$ cat src/rtl/system_bus_pkg.sv
// ============================================================================
// system_bus_pkg : shared types and default memory map for system_bus_ctrl
// Revision 1.0
// ============================================================================
`default_nettype none

package system_bus_pkg;

  typedef enum logic [1:0] {
    IDLE = 2'd0,
    WAIT = 2'd1,
    ACKW = 2'd2,
    HOLD = 2'd3
  } bus_state_t;

  localparam logic [1:0] ERR_NONE     = 2'b00;
  localparam logic [1:0] ERR_UNMAPPED = 2'b01;
  localparam logic [1:0] ERR_TIMEOUT  = 2'b10;
  localparam logic [1:0] ERR_RDWR     = 2'b11;

  // Default map: RAM 00000-03FFF, ROM FC000-FFFFF, PIC IO 0x2x, PIT IO 0x4x
  localparam logic [79:0] C_SLV_BASE    = {20'h00040, 20'h00020, 20'hFC000, 20'h00000};
  localparam logic [79:0] C_SLV_MASK    = {20'h000F0, 20'h000F0, 20'hFC000, 20'hFC000};
  localparam logic [3:0]  C_SLV_IO      = 4'b1100;
  localparam logic [15:0] C_SLV_WAIT    = {4'd2, 4'd0, 4'd1, 4'd0};
  localparam logic [3:0]  C_SLV_USE_ACK = 4'b1000;

endpackage

`default_nettype wire

$ cat src/rtl/system_bus_ctrl_decoder.sv
// ============================================================================
// bus_addr_decoder : combinational slave window decode, lowest index wins
// Revision 1.0
// ============================================================================
`default_nettype none

module bus_addr_decoder
  import system_bus_pkg::*;
#(
  parameter int                      ADDR_W   = 20,
  parameter int                      N_SLV    = 4,
  parameter int                      IDX_W    = 2,
  parameter logic [N_SLV*ADDR_W-1:0] SLV_BASE = C_SLV_BASE,
  parameter logic [N_SLV*ADDR_W-1:0] SLV_MASK = C_SLV_MASK,
  parameter logic [N_SLV-1:0]        SLV_IO   = C_SLV_IO,
  parameter int                      INTA_SLV = 1
) (
  input  logic [ADDR_W-1:0] addr,
  input  logic              iom,
  input  logic              inta,
  output logic              hit,
  output logic [IDX_W-1:0]  idx,
  output logic [N_SLV-1:0]  sel
);

  logic [N_SLV-1:0] match;

  generate
    for (genvar i = 0; i < N_SLV; i++) begin : g_match
      assign match[i] = (iom == SLV_IO[i]) &&
                        ((addr & SLV_MASK[i*ADDR_W +: ADDR_W]) == SLV_BASE[i*ADDR_W +: ADDR_W]);
    end
  endgenerate

  always_comb begin
    hit = 1'b0;
    idx = '0;
    if (inta) begin
      hit = 1'b1;
      idx = IDX_W'(INTA_SLV);
    end else begin
      // Scan downwards so the lowest matching index is the last one written
      for (int i = N_SLV - 1; i >= 0; i--) begin
        if (match[i]) begin
          hit = 1'b1;
          idx = IDX_W'(i);
        end
      end
    end
  end

  assign sel = hit ? (N_SLV'(1) << idx) : '0;

endmodule

`default_nettype wire

$ cat src/rtl/system_bus_ctrl.sv
// ============================================================================
// system_bus_ctrl : clocked 8088 bus glue with decode, wait states, ack
//                   timeout, registered read data and sticky error log
// Revision 1.0
// ============================================================================
`default_nettype none

module system_bus_ctrl
  import system_bus_pkg::*;
#(
  parameter int                      ADDR_W       = 20,
  parameter int                      DATA_W       = 8,
  parameter int                      N_SLV        = 4,
  parameter logic [N_SLV*ADDR_W-1:0] SLV_BASE     = C_SLV_BASE,
  parameter logic [N_SLV*ADDR_W-1:0] SLV_MASK     = C_SLV_MASK,
  parameter logic [N_SLV-1:0]        SLV_IO       = C_SLV_IO,
  parameter logic [N_SLV*4-1:0]      SLV_WAIT     = C_SLV_WAIT,
  parameter logic [N_SLV-1:0]        SLV_USE_ACK  = C_SLV_USE_ACK,
  parameter int                      INTA_SLV     = 1,
  parameter int                      TIMEOUT      = 64,
  parameter logic [DATA_W-1:0]       DEFAULT_DATA = '0
) (
  input  logic                    clk,
  input  logic                    rst,
  input  logic                    cpu_rd_n,
  input  logic                    cpu_wr_n,
  input  logic                    cpu_iom,
  input  logic                    cpu_inta_n,
  input  logic [ADDR_W-1:0]       cpu_addr,
  input  logic [DATA_W-1:0]       cpu_dout,
  output logic [DATA_W-1:0]       cpu_din,
  output logic                    cpu_ready,
  output logic [N_SLV-1:0]        slv_sel,
  output logic                    slv_rd,
  output logic                    slv_wr,
  output logic [ADDR_W-1:0]       slv_addr,
  output logic [DATA_W-1:0]       slv_wdata,
  input  logic [N_SLV*DATA_W-1:0] slv_rdata,
  input  logic [N_SLV-1:0]        slv_ack,
  output logic                    bus_err,
  output logic [ADDR_W-1:0]       err_addr,
  output logic [1:0]              err_code,
  input  logic                    err_clr
);

  localparam int               IDX_W    = (N_SLV > 1) ? $clog2(N_SLV) : 1;
  localparam int               TOC_W    = (TIMEOUT > 1) ? $clog2(TIMEOUT) : 1;
  localparam logic [TOC_W-1:0] TOC_LAST = TOC_W'(TIMEOUT - 1);

  bus_state_t       state;
  logic             rd_q, wr_q, inta_q;
  logic [IDX_W-1:0] cur_idx;
  logic             cur_wr;
  logic [3:0]       cnt;
  logic [TOC_W-1:0] toc;

  logic             dec_hit;
  logic [IDX_W-1:0] dec_idx;
  logic [N_SLV-1:0] dec_sel;

  logic              start, is_write, is_rdwr;
  logic              ack_cur, need_ack;
  logic [DATA_W-1:0] rdata_cur;
  logic [3:0]        wait_load;

  logic              err_event;
  logic [1:0]        err_event_code;
  logic [ADDR_W-1:0] err_event_addr;

  bus_addr_decoder #(
    .ADDR_W   (ADDR_W),
    .N_SLV    (N_SLV),
    .IDX_W    (IDX_W),
    .SLV_BASE (SLV_BASE),
    .SLV_MASK (SLV_MASK),
    .SLV_IO   (SLV_IO),
    .INTA_SLV (INTA_SLV)
  ) u_dec (
    .addr (cpu_addr),
    .iom  (cpu_iom),
    .inta (~cpu_inta_n),
    .hit  (dec_hit),
    .idx  (dec_idx),
    .sel  (dec_sel)
  );

  assign start = (state == IDLE) &&
                 ((~cpu_rd_n & rd_q) | (~cpu_wr_n & wr_q) | (~cpu_inta_n & inta_q));
  assign is_write  = ~cpu_wr_n;
  assign is_rdwr   = ~cpu_rd_n & ~cpu_wr_n;
  assign ack_cur   = slv_ack[cur_idx];
  assign need_ack  = SLV_USE_ACK[cur_idx];
  assign rdata_cur = slv_rdata[cur_idx*DATA_W +: DATA_W];
  assign wait_load = SLV_WAIT[dec_idx*4 +: 4];

  always_comb begin
    err_event      = 1'b0;
    err_event_code = ERR_NONE;
    err_event_addr = '0;
    if (start && is_rdwr) begin
      err_event      = 1'b1;
      err_event_code = ERR_RDWR;
      err_event_addr = cpu_addr;
    end else if (start && !dec_hit) begin
      err_event      = 1'b1;
      err_event_code = ERR_UNMAPPED;
      err_event_addr = cpu_addr;
    end else if (state == ACKW && !ack_cur && toc == TOC_LAST) begin
      err_event      = 1'b1;
      err_event_code = ERR_TIMEOUT;
      err_event_addr = slv_addr;
    end
  end

  always_ff @(posedge clk) begin
    if (rst) begin
      state     <= IDLE;
      rd_q      <= 1'b1;
      wr_q      <= 1'b1;
      inta_q    <= 1'b1;
      cur_idx   <= '0;
      cur_wr    <= 1'b0;
      cnt       <= 4'd0;
      toc       <= '0;
      cpu_ready <= 1'b1;
      cpu_din   <= DEFAULT_DATA;
      slv_sel   <= '0;
      slv_rd    <= 1'b0;
      slv_wr    <= 1'b0;
      slv_addr  <= '0;
      slv_wdata <= '0;
    end else begin
      rd_q   <= cpu_rd_n;
      wr_q   <= cpu_wr_n;
      inta_q <= cpu_inta_n;
      slv_wr <= 1'b0;
      case (state)
        IDLE: begin
          if (start) begin
            cpu_ready <= 1'b0;
            if (dec_hit) begin
              state     <= WAIT;
              slv_addr  <= cpu_addr;
              slv_wdata <= cpu_dout;
              cnt       <= wait_load;
              slv_sel   <= dec_sel;
              slv_rd    <= ~is_write;
              slv_wr    <= is_write;
              cur_idx   <= dec_idx;
              cur_wr    <= is_write;
            end else begin
              state   <= HOLD;
              cpu_din <= DEFAULT_DATA;
            end
          end
        end
        WAIT: begin
          if (cnt == 4'd0) begin
            if (!need_ack || ack_cur) begin
              if (!cur_wr) cpu_din <= rdata_cur;
              cpu_ready <= 1'b1;
              slv_sel   <= '0;
              slv_rd    <= 1'b0;
              state     <= HOLD;
            end else begin
              toc   <= '0;
              state <= ACKW;
            end
          end else begin
            cnt <= cnt - 4'd1;
          end
        end
        ACKW: begin
          if (ack_cur || toc == TOC_LAST) begin
            if (!cur_wr) cpu_din <= ack_cur ? rdata_cur : DEFAULT_DATA;
            cpu_ready <= 1'b1;
            slv_sel   <= '0;
            slv_rd    <= 1'b0;
            state     <= HOLD;
          end else if (toc != '1) begin
            toc <= toc + 1'b1;
          end
        end
        HOLD: begin
          cpu_ready <= 1'b1;
          slv_sel   <= '0;
          slv_rd    <= 1'b0;
          if (cpu_rd_n && cpu_wr_n && cpu_inta_n) state <= IDLE;
        end
        default: state <= IDLE;
      endcase
    end
  end

  // First error wins; a clear in the same cycle as a new error keeps the new one
  always_ff @(posedge clk) begin
    if (rst) begin
      bus_err  <= 1'b0;
      err_addr <= '0;
      err_code <= ERR_NONE;
    end else begin
      if (err_clr) begin
        bus_err  <= 1'b0;
        err_addr <= '0;
        err_code <= ERR_NONE;
      end
      if (err_event && (!bus_err || err_clr)) begin
        bus_err  <= 1'b1;
        err_addr <= err_event_addr;
        err_code <= err_event_code;
      end
    end
  end

endmodule

`default_nettype wire
$ cat config.mk
export PLATFORM = asap7
export DESIGN_NAME = system_bus_ctrl
export DESIGN_NICKNAME = d
export VERILOG_FILES = /design/src/rtl/system_bus_pkg.sv /design/src/rtl/system_bus_ctrl_decoder.sv /design/src/rtl/system_bus_ctrl.sv
export SDC_FILE = /design/constraint.sdc
export NUM_CORES = 1
export LEC_CHECK = 0
export ABC_AREA = 1
export ABC_CLOCK_PERIOD_IN_PS = 550
export BUFFER_PORTS_ARGS = -buffer_cell BUFx3_ASAP7_75t_R
export CAP_MARGIN = 10
export CORE_AREA = 1.2 1.2 15.3 15.5
export CORNER = TC
export CTS_BUF_LIST = BUFx16f_ASAP7_75t_R
export CTS_CLUSTER_DIAMETER = 10
export DETAILED_ROUTE_END_ITERATION = 8
export DIE_AREA = 0 0 16.5 16.7
export PLACE_DENSITY = 0.65
export SLEW_MARGIN = 15
export SYNTH_ARGS = -nofsm -noshare
export SYNTH_HDL_FRONTEND = slang
export SYNTH_SLANG_ARGS = --single-unit
$ cat constraint.sdc
# times in ps, capacitances in fF
create_clock -name clk -period 550 [get_ports clk]
set_clock_uncertainty 10 [all_clocks]
set_input_delay 110 -clock clk [delete_from_list [all_inputs] [get_ports clk]]
set_output_delay 110 -clock clk [all_outputs]
set_load 2 [all_outputs]
; Yosys cells after proc, flatten, opt, wreduce, memory -nomap -nowiden
; Index checks and enable logic that the tools add are counted.
[classes]
add_sub_neg = 2
multipliers = 0
n_div = 0
magnitude_cmp = 1
eq_ne = 21
shifts = 3
mux = 71
bitwise = 13
reduce_logical = 34
[op_table]
columns = operator, n
row1 = $mux W20, 5
row2 = $mux W8, 8
row3 = $mux W4, 8
row4 = $shiftx A32 B6 Y8, 1
row5 = $mux W2, 15
row6 = $mux W6, 4
row7 = $pmux W8 S3, 1
row8 = $mux W1, 22
row9 = $ne A2 B2 Y1 const B, 11
row10 = $logic_not A20 Y1, 1
row11 = $pmux W4 S4, 1
row12 = $shiftx A16 B5 Y4 const A, 1
row13 = $eq A6 B6 Y1 const B, 2
row14 = $logic_and A1 B1 Y1, 12
row15 = $pmux W6 S2, 1
row16 = $reduce_and A4 Y1, 3
row17 = $reduce_and A5 Y1, 2
row18 = $pmux W1 S4, 2
row19 = $pmux W2 S4, 1
row20 = $pmux W4 S2, 1
row21 = $reduce_and A8 Y1, 1
row22 = $not A1 Y1, 7
row23 = $add A6 B1 Y6 const B, 1
row24 = $ne A6 B6 Y1 const B, 1
row25 = 19 further kinds, 33
[word_totals]
ff_bits = 84
latch_bits = 0
ram_bits = 0
romBits = 0
output_inout_bits = 66
elab_cells = 163
mem_count = 0

; Longest topological paths before layout
; Gate-level depths: netlist (run 1).
[depth]
word_depth = 13
ltp_mapped = 12
ltp_nobuf = 11

; Hierarchy
; Synthesis (run 1) repeated with hierarchy kept, for this count alone.
[unflattened]
hier_cells = 591
hier_area_um2 = 70.888
[by_module_without_submodules]
columns = mod, n_inst, cells_each, area_each_um2, seq_area_each_um2
row1 = system_bus_ctrl, 1, 559, 67.812, 24.494
row2 = bus_addr_decoder, 1, 32, 3.076, 0.000

; Least setup slack after synthesis (run 1)
; No wires, ideal clock.
[synth_timing]
path_kind = in2reg
start = input cpu_iom
end = register cnt[0]
setup_ps = 20.2
arrival_time_ps = 314.1
required_ps = 519.8
slack_ps = 205.7
cell_stages = 10
n_path_buf = 0
cell_sequence = INVx1 NAND3x1 OAI21x1 INVx2 NAND2x2 NOR2x1 NOR2x1 INVx1 AND2x2 NOR2x1
[synth_via]
elab_chain_cells = 10
elab_cells_between_ends = 21
[synth_rtl]
columns = element, line
row1 = "start, declared", system_bus_ctrl.sv:27  ; input logic cpu_iom,
row2 = $logic_and A1 B1 Y1, system_bus_ctrl_decoder.sv:30  ; assign match[i] = (iom == SLV_IO[i]) &&
row3 = $mux W2 (4 in a row), system_bus_ctrl_decoder.sv:44  ; if (match[i]) begin
row4 = $mux W2, system_bus_ctrl_decoder.sv:38  ; if (inta) begin
row5 = $shiftx A16 B5 Y4, system_bus_ctrl.sv:94  ; assign wait_load = SLV_WAIT[dec_idx*4 +: 4];
row6 = $mux W4, system_bus_ctrl.sv:141  ; if (dec_hit) begin
row7 = $mux W4, system_bus_ctrl.sv:139  ; if (start) begin
row8 = $pmux W4 S2, system_bus_ctrl.sv:137  ; case (state)
row9 = "end signal, assigned", system_bus_ctrl.sv:145  ; cnt <= wait_load;
row10 = "end signal, assigned", system_bus_ctrl.sv:170  ; cnt <= cnt - 4'd1;
row11 = "end, declared", system_bus_ctrl.sv:54  ; logic [3:0] cnt;
; Several ways; a longest one is shown, not always the timed one. The select of a mux whose other input is x is not followed.
; A chain may end at the register's enable or synchronous reset.

; Final worst setup path (run 1)
[layout_timing]
start = register state[0]
end = register cpu_din[0]
[layout_via]
elab_chain_cells = 4
elab_cells_between_ends = 14
[layout_rtl]
columns = element, line
row1 = "start, declared", system_bus_ctrl.sv:50  ; bus_state_t state;
row2 = "start signal, assigned", system_bus_ctrl.sv:117  ; state <= IDLE;
row3 = "start signal, assigned", system_bus_ctrl.sv:142  ; state <= WAIT;
row4 = "start signal, assigned", system_bus_ctrl.sv:152  ; state <= HOLD;
row5 = $logic_not A2 Y1, "system_bus_ctrl.sv:87, system_bus_ctrl.sv:137"
row6 = $logic_and A1 B1 Y1, system_bus_ctrl.sv:87  ; assign start = (state == IDLE) &&
row7 = $ne A2 B2 Y1 (no source line), n/a
row8 = $reduce_and A8 Y1 (no source line), n/a
row9 = "end signal, assigned", system_bus_ctrl.sv:160  ; if (!cur_wr) cpu_din <= rdata_cur;
row10 = "end signal, assigned", system_bus_ctrl.sv:175  ; if (!cur_wr) cpu_din <= ack_cur ? rdata_cur : DEFAULT_DATA;
row11 = "end, declared", system_bus_ctrl.sv:31  ; output logic [DATA_W-1:0] cpu_din,
; Several ways; a longest one is shown, not always the timed one.

==> flow_summary.toml, run 1 <==
[setup_path]
timing.critical_path.to_type = "register"
cp_top_family = "simple AND/OR/NAND/NOR gates"
worst-endpoint-required_ps = 577
crit_path_start = "state[0]$_SDFFE_PP0P_"
cp_num_cells = 9
reg2regPathDepth = 9
bufs_and_invs_on_worst_path = 3
regToRegStartpoint = "state[0]$_SDFFE_PP0P_"
startpoint_type = "register"
worstSetupEndpoint = "cpu_din[0]$_SDFFE_PP0P_"
path_max_fanout = 14
reg2reg_to = "cpu_din[0]$_SDFFE_PP0P_"
critPathMaxStageDelay_ps = 77
slowest_stage = "NAND2x1"
worst-r2r-setup-slack_ps = 123
crit_path_cell_trace = "INVx1, NAND2x1, INVx1, NAND2x1, NAND3x1, AOI21x1, INVx3, OAI21x1, AOI21x1"
category_of_the_most_critical_setup_path = "reg -> reg"
critical_path_arrival_ps = 453

[clocking]
cts_root_buf = "BUFx16f"
insertion_delay_ps = 47
cts_max_path_buffers = 2
clkTransAtPathRegs_ps = 11
cts_htree_levels = 3
cts_inserted_buffers = 9
cts_post_setup_buffers_inserted = 0
cts_hold_fix_bufs = 0
cts_resized = 0
cts_sinks = 84
tritoncts = "built"

[cells_and_area]
nFillCells = 989
final_layout_size_suffix_gt1_share_pct = 27.69
areaGrowthSynthToFinish_pct = 20.43
finalNonFillerCells = 866
multi_input_comb_area_sq_um = 43.99
final-seq-area_sq_um = 24.49
final_nets = 829
n_antenna_cell = 0

[detailed_routing]
top_layer = "M5"
wirelength_m2_um = 653
drtPass1Iterations = 4
m3_length_um = 783
final_antenna_violating_net_count = 0
wl_per_cell_um = 1.933
detailed_route_drc_error_count = 0
routed_via_density = 6.537
count_of_routing_violations_after_the_opening_detailed_route_iteration = 76
routed_wl_mm = 1.674
routed-via-count = 5661
wl_m4_um = 153

[timing]
finalHoldViolations = 0
tightest_slew_ps = 195.0
finalSetupViolations = 0
unrepaired_setup_endpoints_after_global_routing = "no"
timing_max_transition_violations_final = 0
fin_crit_ps = 426.7
final.setup.tns_ps = 0
clock.fmax_mhz = 2344
timing.max_slew.rel_slack_pct = 39.08
min_period_over_period_pct = 77.58

[yosys]
synth_cell_type_count = 33
syn_nets = 707
ys.warnings.count = 1
post_synthesis_cell_area_sq_um = 77.38
synthCells = 636
synth-seq-area-share_pct = 31.66
asyncSetResetFlopFracSynth_pct = 0
synth_flop_cell = "DFFHQNx1"
avgSynthCellArea_sq_um = 0.1217
flops_latches_synth = 84

[power]
maximum_ir_drop_on_the_vdd_rail_v = 0.002683
power.leakage_nw = 83.19
power_density_nw_per_um2 = 9121

[place]
placedCellCount = 851
buffer_ports.inserted = 136
detailed_place_hpwl_mm = 1.295
gp_congestion = 0.5565

[floorplan]
die-area_sq_um = 275.6
io_pins = 137
floorplan.die.height_um = 16.70
floorplan.initialDensity_pct = 39.25
core_area_sq_um = 197.1
fp.dieW_um = 16.50
placement_rows = 52

[global_route]
grt_start_max_net_pins = 43
global_route_wire_length_before_repair_mm = 2.687
grt_pass1_vias = 5526
global_route.usage.total_pct = 7.537
overflow = 0

[worst_hold_path]
min_path_type = "reg -> reg"

[job]
max_cap_viol_count = 0

[status]
run_status = "finished clean"
[state kept, by name, indices dropped and copies added, names as in the netlist, 2 cells and up]
name       flops
cur_idx        2
err_code       2
state          2
slv_sel        4
err_addr      20
cpu_din        8
toc            6
slv_addr      20
slv_wdata      8
cnt            4
[cells by family after synthesis]
kind of cell | share of synthesized area [%]
simple gates | 22.52
flops | 31.66
compound gates | 33.92
xor+xnor | 0.4145
buf+inv | 11.49
[stage by stage]
stage | power (mW) | instance area, sq um | hold slack [ps] | utilization [%] | setup slack [ps]
floorplan | 0.6031 | 77.38 | 41.48 | - | 205.7
global placement | 0.6637 | 89.97 | 43.07 | 45.64 | 142.7
detailed placement | 0.6683 | 89.97 | 43.13 | 45.64 | 131.4
CTS | 0.8543 | 93.18 | 43.95 | 47.27 | 123.8
global route | 0.8802 | 93.18 | 44.74 | 47.27 | 103.3
finish | 0.8499 | 93.18 | 43.45 | 47.27 | 123.3
[Yosys cell counts, types with 2 or more instances]
cell	count	area share, %
AND2x2	8	0.90
AND3x1	5	0.57
AO21x1	39	4.4
AOI21x1	101	15
AOI22x1	8	1.5
BUFx2	24	2.3
BUFx3	3	0.34
BUFx4f	2	0.30
BUFx6f	4	0.75
DFFHQNx1	84	32
INVx1	119	6.7
INVx2	4	0.30
INVx4	2	0.23
NAND2x1	27	3.1
NAND2x2	5	0.94
NAND3x1	41	8.5
NOR2x1	56	6.3
NOR2x2	3	0.57
NOR3x1	3	0.62
OA21x2	22	2.9
OAI21x1	63	9.5
OR2x2	2	0.23
[how the worst min path moves through the flow]
stage | from | end | cells past startpoint
finish | slv_wdata[1]$_SDFFE_PP0P_ | slv_wdata[1]$_SDFFE_PP0P_ | 1
detailed placement | slv_wdata[4]$_SDFFE_PP0P_ | slv_wdata[4]$_SDFFE_PP0P_ | 1
global placement | slv_wdata[2]$_SDFFE_PP0P_ | slv_wdata[2]$_SDFFE_PP0P_ | 1
CTS | slv_wdata[4]$_SDFFE_PP0P_ | slv_wdata[4]$_SDFFE_PP0P_ | 1
floorplan | slv_wdata[0]$_SDFFE_PP0P_ | slv_wdata[0]$_SDFFE_PP0P_ | 1
global route | slv_wdata[4]$_SDFFE_PP0P_ | slv_wdata[4]$_SDFFE_PP0P_ | 1
[layout by cell type, fill, tap and decap left out, types with 2 or more instances in the layout]
master      n
OA21x2     22
AND3x1      5
INVx2       8
NAND3x1    41
BUFx3     146
AND2x2      8
AO21x1     39
OAI21x1    63
NOR3x1      3
DFFHQNx1   84
NAND2x2     5
NOR2x1     56
AOI22x1     8
BUFx16f     9
AOI21x1   101
INVx4       2
NOR2x2      3
INVx1     121
OR2x2       2
NAND2x1    27
[report_power, final]
| part | switching (mW) | internal [mW] |
|---|---|---|
| clock network | 0.0735 | 0.114 |
| logic | 0.250 | 0.138 |
| registers | 0.0297 | 0.245 |
| total | 0.353 | 0.497 |
[metal layers]
layer,global-route usage (%),vias to the layer above
M7,0,-
M6,0,0
M3,14.30,251
M4,2.757,95
M5,2.761,0
M2,17.12,3025
M1,-,2290
[layout make-up]
class	count	share of cell area [%]
well taps	104	3.255
inverters	126	6.102
clock inverters	6	0.3442
clock buffers	9	3.098
multi-input cells	391	47.21
repair buffers	146	13.71
flip-flops and latches	84	26.29
No activity file was read; power rests on OpenSTA's default activity.
==> inputs of run 2 (changes only) <==
--- a/config.mk
+++ b/config.mk
@@ -6,7 +6,7 @@
 export NUM_CORES = 1
 export LEC_CHECK = 0
 export ABC_AREA = 1
-export ABC_CLOCK_PERIOD_IN_PS = 550
+export ABC_CLOCK_PERIOD_IN_PS = 390
 export BUFFER_PORTS_ARGS = -buffer_cell BUFx3_ASAP7_75t_R
 export CAP_MARGIN = 10
 export CORE_AREA = 1.2 1.2 15.3 15.5
@@ -15,7 +15,7 @@
 export CTS_CLUSTER_DIAMETER = 10
 export DETAILED_ROUTE_END_ITERATION = 8
 export DIE_AREA = 0 0 16.5 16.7
-export PLACE_DENSITY = 0.65
+export PLACE_DENSITY = 0.68
 export SLEW_MARGIN = 15
 export SYNTH_ARGS = -nofsm -noshare
 export SYNTH_HDL_FRONTEND = slang
==> constraint.sdc (replaced) <==
# times in ps, capacitances in fF
create_clock -name clk -period 390 [get_ports clk]
set_clock_uncertainty 10 [all_clocks]
set_input_delay 78 -clock clk [delete_from_list [all_inputs] [get_ports clk]]
set_output_delay 78 -clock clk [all_outputs]
set_load 2 [all_outputs]
==> run 2 against run 1 <==
  * Clock power is 69% higher
  * Worst hold slack got worse by 3.7 ps
  * Sequential power grew 42%
  * Count of clock-buffer cells in the layout is 2 higher
  * Fmax increased by 23%
  * Sequential share of layout area shrank 0.52 points
  * Critical endpoint is now toc[0]$_SDFFE_PP0P_
  * Highest routed layer unchanged
==> flow_summary.toml, run 2 (synthesis gave the netlist of run 1 again) <==
[worst_hold_path]
min-delay-start = "cpu_dout[0]"
min_path_type = "in -> reg"
min_path_cells = 3
hold_end = "slv_wdata[0]$_SDFFE_PP0P_"

[cells_and_area]
mostFrequentLayoutCell = "BUFx3"
areaGrowthSynthToFinish_pct = 22.86
nFillCells = 1058
fraction_of_the_core_area_covered_by_cells_at_the_end_of_the_flow_pct = 48.22
final_cell_mix = "BUFx3 (148), INVx1 (119), AOI21x1 (101)"
final_nets = 836
n_antenna_cell = 0
largest_registers = "err_addr (20), slv_addr (20)"
final_layout_size_suffix_gt1_share_pct = 28.70
design_area_sq_um = 95.06

[clocking]
tritoncts = "built"
cts_max_path_buffers = 2
cts_root_buf = "BUFx16f"
cts_hold_fix_bufs = 0
cts_resized = 0
cts_post_setup_buffers_inserted = 0
cts_inserted_buffers = 9
cts_sinks = 84
insertion_delay_ps = 49
clkTransAtPathRegs_ps = 13
cts_htree_levels = 3

[setup_path]
critical_path_arrival_ps = 372
worst-r2r-setup-slack_ps = 43
cp_common_cell = "OAI21x1"
critPathMaxStageDelay_ps = 67
category_of_the_most_critical_setup_path = "reg -> reg"
path_max_fanout = 20
bufs_and_invs_on_worst_path = 2
cp_top_family = "compound AO/OA/AOI/OAI gates"
startpoint_type = "register"
cp_num_cells = 9
slowest_stage = "DFFHQNx1"
crit_path_cell_trace = "INVx4, AND2x2, NOR2x1, OAI21x1, INVx2, AO21x1, NAND2x2, OAI21x1, AOI21x1"
timing.critical_path.to_type = "register"
reg2regPathDepth = 9
worst-endpoint-required_ps = 414
reg2reg_to = "toc[0]$_SDFFE_PP0P_"
regToRegStartpoint = "cur_idx[0]$_SDFFE_PP0P_"

[global_route]
grt_start_max_net_pins = 69
grt_pass1_vias = 5391
global_route_wire_length_before_repair_mm = 2.649
overflow = 0
global_route.usage.total_pct = 7.525

[place]
buffer_ports.inserted = 136
detailed_place_hpwl_mm = 1.272
gp_congestion = 0.5607
detailed_place.area_sq_um = 90.88

[detailed_routing]
final_antenna_violating_net_count = 0
m3_length_um = 730
drtPass1Iterations = 3
wl_m4_um = 134
wirelength_m2_um = 690
routed-via-count = 5572
routed_via_density = 6.375
wl_per_cell_um = 1.892
count_of_routing_violations_after_the_opening_detailed_route_iteration = 82
detailed_route_drc_error_count = 0
routed_wl_mm = 1.654

[timing]
tightest_slew_ps = 196.5
final.setup.tns_ps = 0
unrepaired_setup_endpoints_after_global_routing = "no"
timing_max_transition_violations_final = 0
min_period_over_period_pct = 89.07
fin_crit_ps = 347.4
finalSetupViolations = 0
clock.fmax_mhz = 2879
finalHoldViolations = 0
timing.max_slew.rel_slack_pct = 38.58

[power]
post_route_total_power_mw = 1.266
power.leakage_nw = 86.09
power_density_nw_per_um2 = 13320
maximum_ir_drop_on_the_vdd_rail_v = 0.004277

[floorplan]
floorplan.initialDensity_pct = 39.25
placement_rows = 52
core_area_sq_um = 197.1
io_pins = 137
floorplan.die.height_um = 16.70
fp.dieW_um = 16.50
die-area_sq_um = 275.6

[status]
run_status = "finished clean"

[job]
max_cap_viol_count = 0
-- run 2: worst max-delay path by stage --
| stage | slack [ps] | to | start |
|---|---|---|---|
| finish | 43 | toc[0]$_SDFFE_PP0P_ | cur_idx[0]$_SDFFE_PP0P_ |
| global route | 24 | toc[0]$_SDFFE_PP0P_ | cur_idx[0]$_SDFFE_PP0P_ |
| CTS | 43 | toc[0]$_SDFFE_PP0P_ | cur_idx[0]$_SDFFE_PP0P_ |
| floorplan | 78 | cnt[0]$_SDFFE_PP0P_ | cpu_iom |
| global placement | 42 | slv_addr[3]$_SDFFE_PP0P_ | cpu_addr[5] |
| detailed placement | 37 | slv_addr[3]$_SDFFE_PP0P_ | cpu_addr[5] |
-- run 2: routing by layer --
| metal | vias up | track usage, % | share of wire [%] |
|---|---|---|---|
| M4 | 89 | 2.411 | 8.1 |
| M6 | 0 | 0 | 0 |
| M1 | 2305 | - | - |
| M3 | 238 | 13.67 | 44 |
| M7 | - | 0 | 0 |
| M2 | 2940 | 17.51 | 42 |
| M5 | 0 | 3.447 | 6.0 |
-- run 2: final cells by class --
cell class	instances	area [sq um]	area share, %
Inverter	126	5.686	5.982
Clock inverter	5	0.6561	0.6902
Timing Repair Buffer	153	13.68	14.39
Sequential cell	84	24.49	25.77
Tap cell	104	3.033	3.190
Multi-Input combinational cell	391	43.99	46.27
Clock buffer	11	3.528	3.712
-- run 2: worst min-delay path, delay by kind of cell --
family	cells	cell delay, ps
AO/OA/AOI/OAI	2	19
buffers and inverters	1	14
-- run 2: where the power goes --
group	switching (mW)	internal (mW)	total, mW
registers	0.0432	0.345	0.388
clock network	0.118	0.200	0.318
logic	0.353	0.208	0.561
-- run 2: metrics by stage --
step,setup slack (ps),hold slack (ps),std cells
finish,42.63,39.72,874
global route,23.63,38.27,874
CTS,42.67,36.84,874
detailed placement,37.21,43.08,858
global placement,41.89,42.81,858
floorplan,77.72,41.48,636
